`src/rtl/traffic_phase_controller.sv`:
```
// Round-robin phase sequencer: GREEN (min/max) -> YELLOW -> ALLRED, idling all-red without demand.
// All outputs are registered one edge after the sensors are sampled; there is no backpressure, and sensors are level-sampled.
module traffic_phase_controller #(
    parameter int NLIGHT    = 5,
    parameter int NPHASE    = 5,
    parameter logic [NPHASE*NLIGHT-1:0] PHASE_MASK =
        {5'b01010, 5'b00101, 5'b00011, 5'b01100, 5'b10000},
    parameter int MIN_GREEN = 5,
    parameter int MAX_GREEN = 10,
    parameter int YELLOW    = 2,
    parameter int ALL_RED   = 1
) (
    input  logic                        clk,
    input  logic                        reset,
    input  logic [NLIGHT-1:0]           sensor,
    output logic [NLIGHT-1:0][1:0]      light,
    output logic [$clog2(NPHASE)-1:0]   active_phase,
    output logic                        phase_busy
);
    localparam int PW = $clog2(NPHASE);
    localparam int CW = $clog2(MAX_GREEN + 1);

    localparam logic [1:0] S_IDLE   = 2'd0;
    localparam logic [1:0] S_GREEN  = 2'd1;
    localparam logic [1:0] S_YELLOW = 2'd2;
    localparam logic [1:0] S_ALLRED = 2'd3;

    localparam logic [1:0] C_RED = 2'b00;
    localparam logic [1:0] C_YEL = 2'b01;
    localparam logic [1:0] C_GRN = 2'b10;

    // Phase 0 is the leftmost entry of the concatenated table.
    function automatic logic [NLIGHT-1:0] mask_of(input logic [PW-1:0] p);
        return PHASE_MASK[(NPHASE-1-int'(p))*NLIGHT +: NLIGHT];
    endfunction

    function automatic logic [PW-1:0] wrap(input int v);
        return PW'(v % NPHASE);
    endfunction

    logic [1:0]              state_q, state_d;
    logic [CW-1:0]           cnt_q, cnt_d, cnt_inc;
    logic [PW-1:0]           cur_q, cur_d, sel;
    logic [NLIGHT-1:0][1:0]  light_q, light_d;
    logic                    busy_q, busy_d;
    logic [NPHASE-1:0]       demand;
    logic [NLIGHT-1:0]       cur_mask_d;
    logic                    own, other, any_dem, found;

    always_comb begin
        demand = '0;
        for (int p = 0; p < NPHASE; p++) begin
            demand[p] = |(sensor & mask_of(PW'(p)));
        end
        own     = demand[cur_q];
        other   = |(demand & ~(NPHASE'(1) << cur_q));
        any_dem = |demand;
    end

    // Search starts after the current phase; the current phase itself is checked last.
    always_comb begin
        sel   = cur_q;
        found = 1'b0;
        for (int i = 1; i <= NPHASE; i++) begin
            if (!found && demand[wrap(int'(cur_q) + i)]) begin
                sel   = wrap(int'(cur_q) + i);
                found = 1'b1;
            end
        end
    end

    assign cnt_inc = (&cnt_q) ? cnt_q : cnt_q + 1'b1;

    always_comb begin
        state_d = state_q;
        cnt_d   = cnt_inc;
        cur_d   = cur_q;
        case (state_q)
            S_IDLE: begin
                if (any_dem) begin
                    state_d = S_GREEN;
                    cur_d   = sel;
                    cnt_d   = '0;
                end
            end
            S_GREEN: begin
                if (other && ((int'(cnt_q) >= MIN_GREEN-1 && !own) ||
                              int'(cnt_q) >= MAX_GREEN-1)) begin
                    state_d = S_YELLOW;
                    cnt_d   = '0;
                end
            end
            S_YELLOW: begin
                if (int'(cnt_q) >= YELLOW-1) begin
                    state_d = S_ALLRED;
                    cnt_d   = '0;
                end
            end
            default: begin
                if (int'(cnt_q) >= ALL_RED-1) begin
                    cnt_d = '0;
                    if (any_dem) begin
                        state_d = S_GREEN;
                        cur_d   = sel;
                    end else begin
                        state_d = S_IDLE;
                    end
                end
            end
        endcase
    end

    // Lights are computed from the next state so they switch on the same edge as the state.
    always_comb begin
        cur_mask_d = mask_of(cur_d);
        for (int l = 0; l < NLIGHT; l++) begin
            light_d[l] = C_RED;
            if (cur_mask_d[l]) begin
                if (state_d == S_GREEN) begin
                    light_d[l] = C_GRN;
                end else if (state_d == S_YELLOW) begin
                    light_d[l] = C_YEL;
                end
            end
        end
        busy_d = (state_d == S_GREEN) || (state_d == S_YELLOW);
    end

    always_ff @(posedge clk) begin
        if (reset) begin
            state_q <= S_ALLRED;
            cnt_q   <= '0;
            cur_q   <= PW'(NPHASE-1);
            light_q <= '0;
            busy_q  <= 1'b0;
        end else begin
            state_q <= state_d;
            cnt_q   <= cnt_d;
            cur_q   <= cur_d;
            light_q <= light_d;
            busy_q  <= busy_d;
        end
    end

    assign light        = light_q;
    assign active_phase = cur_q;
    assign phase_busy   = busy_q;

endmodule
```
`config.mk`:
```
export PLATFORM = ihp-sg13g2
export DESIGN_NAME = traffic_phase_controller
export DESIGN_NICKNAME = d
export VERILOG_FILES = /design/src/rtl/traffic_phase_controller.sv
export SDC_FILE = /design/constraint.sdc
export NUM_CORES = 1
export LEC_CHECK = 0
export BUFFER_PORTS_ARGS = -buffer_cell sg13g2_buf_2
export CORE_MARGIN = 22
export CORE_UTILIZATION = 54
export DETAILED_ROUTE_END_ITERATION = 16
export HOLD_SLACK_MARGIN = 0.02
export PLACE_DENSITY_LB_ADDON = 0.12
export SLEW_MARGIN = 20
export SYNTH_ARGS = -nofsm -noshare
export SYNTH_HDL_FRONTEND = slang
export SYNTH_SLANG_ARGS = --single-unit
```
`constraint.sdc`:
```
create_clock -name clk -period 2.1 [get_ports clk]
set_clock_uncertainty 0.1 [all_clocks]
set_input_delay 0.63 -clock clk [delete_from_list [all_inputs] [get_ports clk]]
set_output_delay 0.63 -clock clk [all_outputs]
set_load 0.005 [all_outputs]
```
==> flow_summary.ini, run 1 <==
[status]
outcome = complete, but fails checks
failed_checks = negative setup slack

[worst_setup_path]
crit_path_max_incr_delay_ps = 210
critPathRequiredTime_ps = 2070
r2r-end = light[9]$_SDFF_PP0_
r2r-start = active_phase[0]$_SDFF_PP0_
cp_max_fo = 4
crit_chain = buf_8, nor2_2, buf_1, buf_1, buf_1, buf_1, buf_1, buf_1, a21oi_1, a221oi_1, nor4_1, or3_1, nor4_1, and2_1
reg2regPathDepth = 9
critPathKind = primary input to register
slowest_stage = or3_1
worst_setup_path_start_kind = primary input
r2r_setup_slack_ps = 60
path_common_cell = buf_1
arrival_ps = 2070
cp-end-kind = register

[final_layout]
antenna_cells = 0
area_delta_synth_final_pct = 33.5
fin_nets = 335
drive_above_1_share_pct = 20.6
layout_commonest_cell = buf_1
finalNonFillerCells = 326
final_cell_mix = buf_1, buf_2, o21ai_1, dfrbpq_1, tiehi
fillers = 253

[clock_tree]
cts_buffers = 5
clk_pin_slew_ps = 40
clock_sinks = 20
htree_levels = 2
cts_tree = built
root_buffer = buf_4
clk_path_buf_depth = 2
clk_latency_ps = 180

[logic_synthesis]
ys.flop_type = dfrbpq_1
syn_avg_cell_area_um2 = 13.5
syn-instance-count = 224
synth_cell_type_count = 34
syn-cell-area_um2 = 3030
yosysSeqAreaShare_pct = 32.4
ys_warn_count = 1
synth_seq_cells = 20

[power_and_ir_drop]
p_seq_share_pct = 44.4
combPwrFrac_pct = 43.0
internal_power_uw = 915
p_clk_share_pct = 12.5
peakVddDrop_uv = 2350
power_switching_uw = 386
leakagePower_nw = 106
switching_share_pct = 29.7
p_per_area_nw_per_um2 = 322

[global_routing]
antenna_found_initial = 0
grt_pass1_wl_mm = 10.2
grt_overflow = 0
track_usage_pct = 6.20
grt_max_degree = 9
grt_pass1_vias = 1831

[flow_run]
max-cap-violations = 0

[min_path]
holdPathStages = 2
min_path_type = register to register
holdPathEnd = cnt_q[2]$_SDFF_PP0_
worst_hold_startpoint = cnt_q[2]$_SDFF_PP0_

[timing]
period_minus_slack_ps = 2100
layout_setup_ws_ps = -2.14
fmax_mhz = 476
finalSetupViolations = 2
hold_viol = 0
slew_violations = 0
rsz0062_at_grt = yes
maxSlewHeadroom_pct = 89.6
finalCritPeriodShare_pct = 100
drv_fanout = 0
fin_tns_setup_ps = -2.57
tightestPinTransition_ps = 260

[detailed_routing]
antenna_left = 0
postRouteWirelength_mm = 6.44
remaining_drc_errors = 0
drt_iter0_markers = 121
dr.pass1.iters = 4
wl_per_cell_um = 19.7
num_vias = 1922
via_per_inst = 5.90

[floorplan]
dieArea_um2 = 14100
die_y_um = 119
initial_core_util_pct = 56.6
core-area_um2 = 5340
fp.dieW_um = 119
rows = 19
tap_cells = 0
num_io_pins = 21

[place]
globalplace.congestion = 0.498
dp_hpwl_mm = 4.99
port_buffers = 20
dp.cells = 309
[how the worst max path moves through the flow]
stage | depth (start not counted) | slack, ps | startpoint | endpoint
2_1_floorplan | 10 | -50 | sensor[3] | light[7]$_SDFF_PP0_
4_1_cts | 11 | 2 | sensor[2] | light[7]$_SDFF_PP0_
3_5_place_dp | 11 | -210 | sensor[2] | light[7]$_SDFF_PP0_
6_report | 14 | -2 | sensor[2] | light[9]$_SDFF_PP0_
5_1_grt | 14 | -90 | sensor[2] | light[7]$_SDFF_PP0_
3_3_place_gp | 11 | -180 | sensor[2] | light[1]$_SDFF_PP0_
[state kept, by name, summed over array words and instances (netlist names)]
signal / flops
active_phase: 3
cnt_q: 4
light: 10
phase_busy: 1
state_q: 2
[layout make-up]
type / count / area (um^2) / share of cell area, %
Inverter: 10 / 54.4 / 1.35
Tie cell: 20 / 145 / 3.59
Clock buffer: 5 / 72.6 / 1.80
Multi-Input combinational cell: 178 / 1910 / 47.3
Sequential cell: 20 / 980 / 24.2
Timing Repair Buffer: 93 / 878 / 21.7
[worst max-delay path, delay by kind of cell]
family,cells,cell delay (ps)
AO/OA/AOI/OAI,2,260
AND/OR/NAND/NOR,5,680
buffers and inverters,7,470
[cell usage after synthesis, types with 3 or more instances]
master    number  area [um^2]
a21oi_1       23          209
o21ai_1       21          191
dfrbpq_1      20          980
nor2_1        20          145
nand2_1       16          116
nor3_1        12          109
inv_1         10         54.4
nor2b_1       10         90.7
a221oi_1       9          131
nand3_1        8         72.6
a22oi_1        7         75.9
nand2b_1       7         63.5
and2_1         6         54.4
buf_1          6         43.5
buf_2          6         54.4
nor4_1         6         65.3
a21o_1         4         50.8
or3_1          4         50.8
buf_8          3         70.8
xnor2_1        3         43.5
[per-stage QoR]
step / setup slack (ps) / power (mW) / cell area, um^2 / util (%) / hold slack, ps
floorplan: -54.9 / 0.930 / 3250 / - / 206
finish: -2.14 / 1.30 / 4040 / 75.6 / 248
detailed placement: -210 / 1.10 / 3710 / 69.4 / 233
global route: -92.8 / 1.38 / 4040 / 75.6 / 271
CTS: 1.64 / 1.27 / 3790 / 71.0 / 245
global placement: -185 / 1.09 / 3710 / 69.4 / 230
[timing repair]
action,CTS,global route
pin swaps,2,25
setup buffers,1,11
hold buffers,0,0
resized for setup,1,23
setup endpoints to repair,4,15
[power by group through the flow]
stage	sequential (mW)	combinational (mW)	clock, mW
3_3_place_gp	0.584	0.507	0
6_report	0.579	0.560	0.163
5_1_grt	0.582	0.615	0.179
2_1_floorplan	0.580	0.350	0
3_5_place_dp	0.585	0.512	0
4_1_cts	0.579	0.518	0.169
[routing by layer]
metal | GRT usage, % | routed length, um | part of all wire (%) | vias to the layer above
Metal5 | 0 | 0 | 0 | -
Metal2 | 16.3 | 3450 | 54 | 851
Metal1 | - | - | - | 1004
Metal3 | 9.40 | 2710 | 42 | 67
Metal4 | 0 | 275 | 4.3 | 0
[kinds of logic after synthesis]
kind of cell	after synthesis	synth area share (%)
compound gates	64	21.7
xor+xnor	5	2.40
buf+inv	25	7.37
flops	20	32.4
mux	5	3.78
other cells	1	0.240
simple gates	104	32.1
No activity file was read; power rests on OpenSTA's default activity.
==> inputs of run 2 (changes only) <==
Settings changed: CORE_UTILIZATION 54 to 59, TNS_END_PERCENT set to 50.
Clock period 2.1 ns to 2 ns, I/O delays scaled along.
==> run 2 against run 1 <==
Net effect: the flow still finishes with violations (negative setup slack); sequential power is 4.8% higher; via count up 4.8%; clock-buffer cell count is the same; non-clock buffer count is 15 higher; critical endpoint is now light[0]$_SDFF_PP0_; cell area up 2.0%.
==> flow_summary.ini, run 2 (synthesis results as in run 1) <==
[detailed_routing]
dr_wl_metal3_mm = 3.04
postRouteWirelength_mm = 7.40
remaining_drc_errors = 0
wl_metal2_mm = 3.79
num_vias = 2014
via_per_inst = 5.91
wl_metal4_um = 562
wl_per_cell_um = 21.7
antenna_left = 0
dr.pass1.iters = 4
drt_iter0_markers = 113

[clock_tree]
cts_buffers = 5
root_buffer = buf_4
cts_tree = built
clk_latency_ps = 190
clk_path_buf_depth = 2
clk_pin_slew_ps = 40
clock_sinks = 20
htree_levels = 2

[global_routing]
grt_overflow = 0
grt_pass1_wl_mm = 12.1
antenna_found_initial = 0
grt_pass1_vias = 2002
grt_max_degree = 9
track_usage_pct = 7.74

[power_and_ir_drop]
peakVddDrop_uv = 3810
p_per_area_nw_per_um2 = 346
leakagePower_nw = 76.8

[place]
place_ws_ps = -305
globalplace.congestion = 0.494
port_buffers = 20
dp_hpwl_mm = 5.29

[timing]
period_minus_slack_ps = 2120
finalCritPeriodShare_pct = 106
maxSlewHeadroom_pct = 89.7
rsz0062_at_grt = yes
timing.hold.ws_ps = 252
finalSetupViolations = 16
layout_setup_ws_ps = -121
tightestPinTransition_ps = 259
fmax_mhz = 471
hold_viol = 0
slew_violations = 0
drv_fanout = 0

[worst_setup_path]
reg2regPathDepth = 10
r2r_setup_slack_ps = -80
cp_max_fo = 8
r2r-end = light[0]$_SDFF_PP0_
critPathRequiredTime_ps = 1970
r2r-start = active_phase[2]$_SDFF_PP1_
arrival_ps = 2090
cp-end-kind = register
worst_setup_path_start_kind = primary input
critPathKind = primary input to register

[final_layout]
layout_commonest_cell = buf_1
fin_nets = 350
antenna_cells = 0
drive_above_1_share_pct = 18.5
largest_reg_flops = 10
area_delta_synth_final_pct = 36.2
final_cell_mix = buf_1, buf_2, o21ai_1, dfrbpq_1, tiehi

[floorplan]
dieArea_um2 = 13400
die_y_um = 116
num_io_pins = 21
tap_cells = 0
initial_core_util_pct = 62.2
rows = 18
fp.dieW_um = 116
core-area_um2 = 4870

[flow_run]
max-cap-violations = 0

[min_path]
min_path_type = register to register
holdPathStages = 2
worst_hold_startpoint = cnt_q[2]$_SDFF_PP0_
holdPathEnd = cnt_q[2]$_SDFF_PP0_

[status]
outcome = complete, but fails checks
failed_checks = negative setup slack
-- run 2: cell count changes in the layout (fill, tap and decap cells not counted) --
cell      previous run  this run
nand2b_2             0         1
buf_8                6         3
buf_16               1         2
nor3_2               5         2
nor2b_1              9         8
nor2_1              17        18
nor2_2               5         4
nor3_1               9        12
nand2b_1             7         6
nor2b_2              2         3
buf_1               55        72
-- run 2: timing repair --
item,in CTS,in global routing
endpoints found under the setup margin,14,18
setup buffers,9,5
hold buffers,0,0
gates resized for setup,15,8
pin swaps,21,13
-- run 2: worst max-delay path by stage --
stage / startpoint / end / slack (ps)
after floorplan: sensor[3] / light[7]$_SDFF_PP0_ / -120
after global placement: sensor[2] / light[0]$_SDFF_PP0_ / -260
after detailed placement: sensor[3] / light[7]$_SDFF_PP0_ / -300
after CTS: sensor[0] / light[0]$_SDFF_PP0_ / -20
after global routing: sensor[3] / light[7]$_SDFF_PP0_ / -230
final: sensor[3] / light[0]$_SDFF_PP0_ / -120
-- run 2: cell type report --
class / count / area [um^2]
Sequential cell: 20 / 980
Clock buffer: 5 / 72.6
Timing Repair Buffer: 108 / 976
Inverter: 10 / 54.4
Tie cell: 20 / 145
Multi-Input combinational cell: 178 / 1890
Fill cell: 183 / 744
-- run 2: worst max-delay path, cell delays in order --
cell and delay [ps]:
buf_4 80, nor2_2 90, mux2_2 140, a221oi_1 90
buf_1 120, nor3_2 150, buf_8 120, nor4_2 50
nor3_2 90, buf_2 100, a21oi_2 80, nor4_2 210
nor2b_2 160
-- run 2: routing by layer --
| layer | track usage, % | part of all wire [%] | vias up |
|---|---|---|---|
| Metal3 | 11.4 | 41 | 97 |
| Metal5 | 0 | 0.027 | - |
| Metal1 | - | - | 1034 |
| Metal4 | 0.735 | 7.6 | 2 |
| Metal2 | 20.0 | 51 | 881 |
-- run 2: power breakdown --
part | internal [mW] | switching [mW]
clock network | 0.0918 | 0.0855
registers | 0.590 | 0.0168
logic | 0.303 | 0.341
-- run 2: per-stage QoR --
step	total power, mW	TNS (ps)	utilization (%)	instances	cell area (um^2)
final	1.43	-1190	84.7	341	4120
after global routing	1.51	-3130	84.7	341	4120
after CTS	1.38	-136	83.5	336	4060
after detailed placement	1.17	-4000	77.6	322	3770
after global placement	1.16	-3200	77.6	322	3770
after floorplan	0.977	-823	-	243	3250
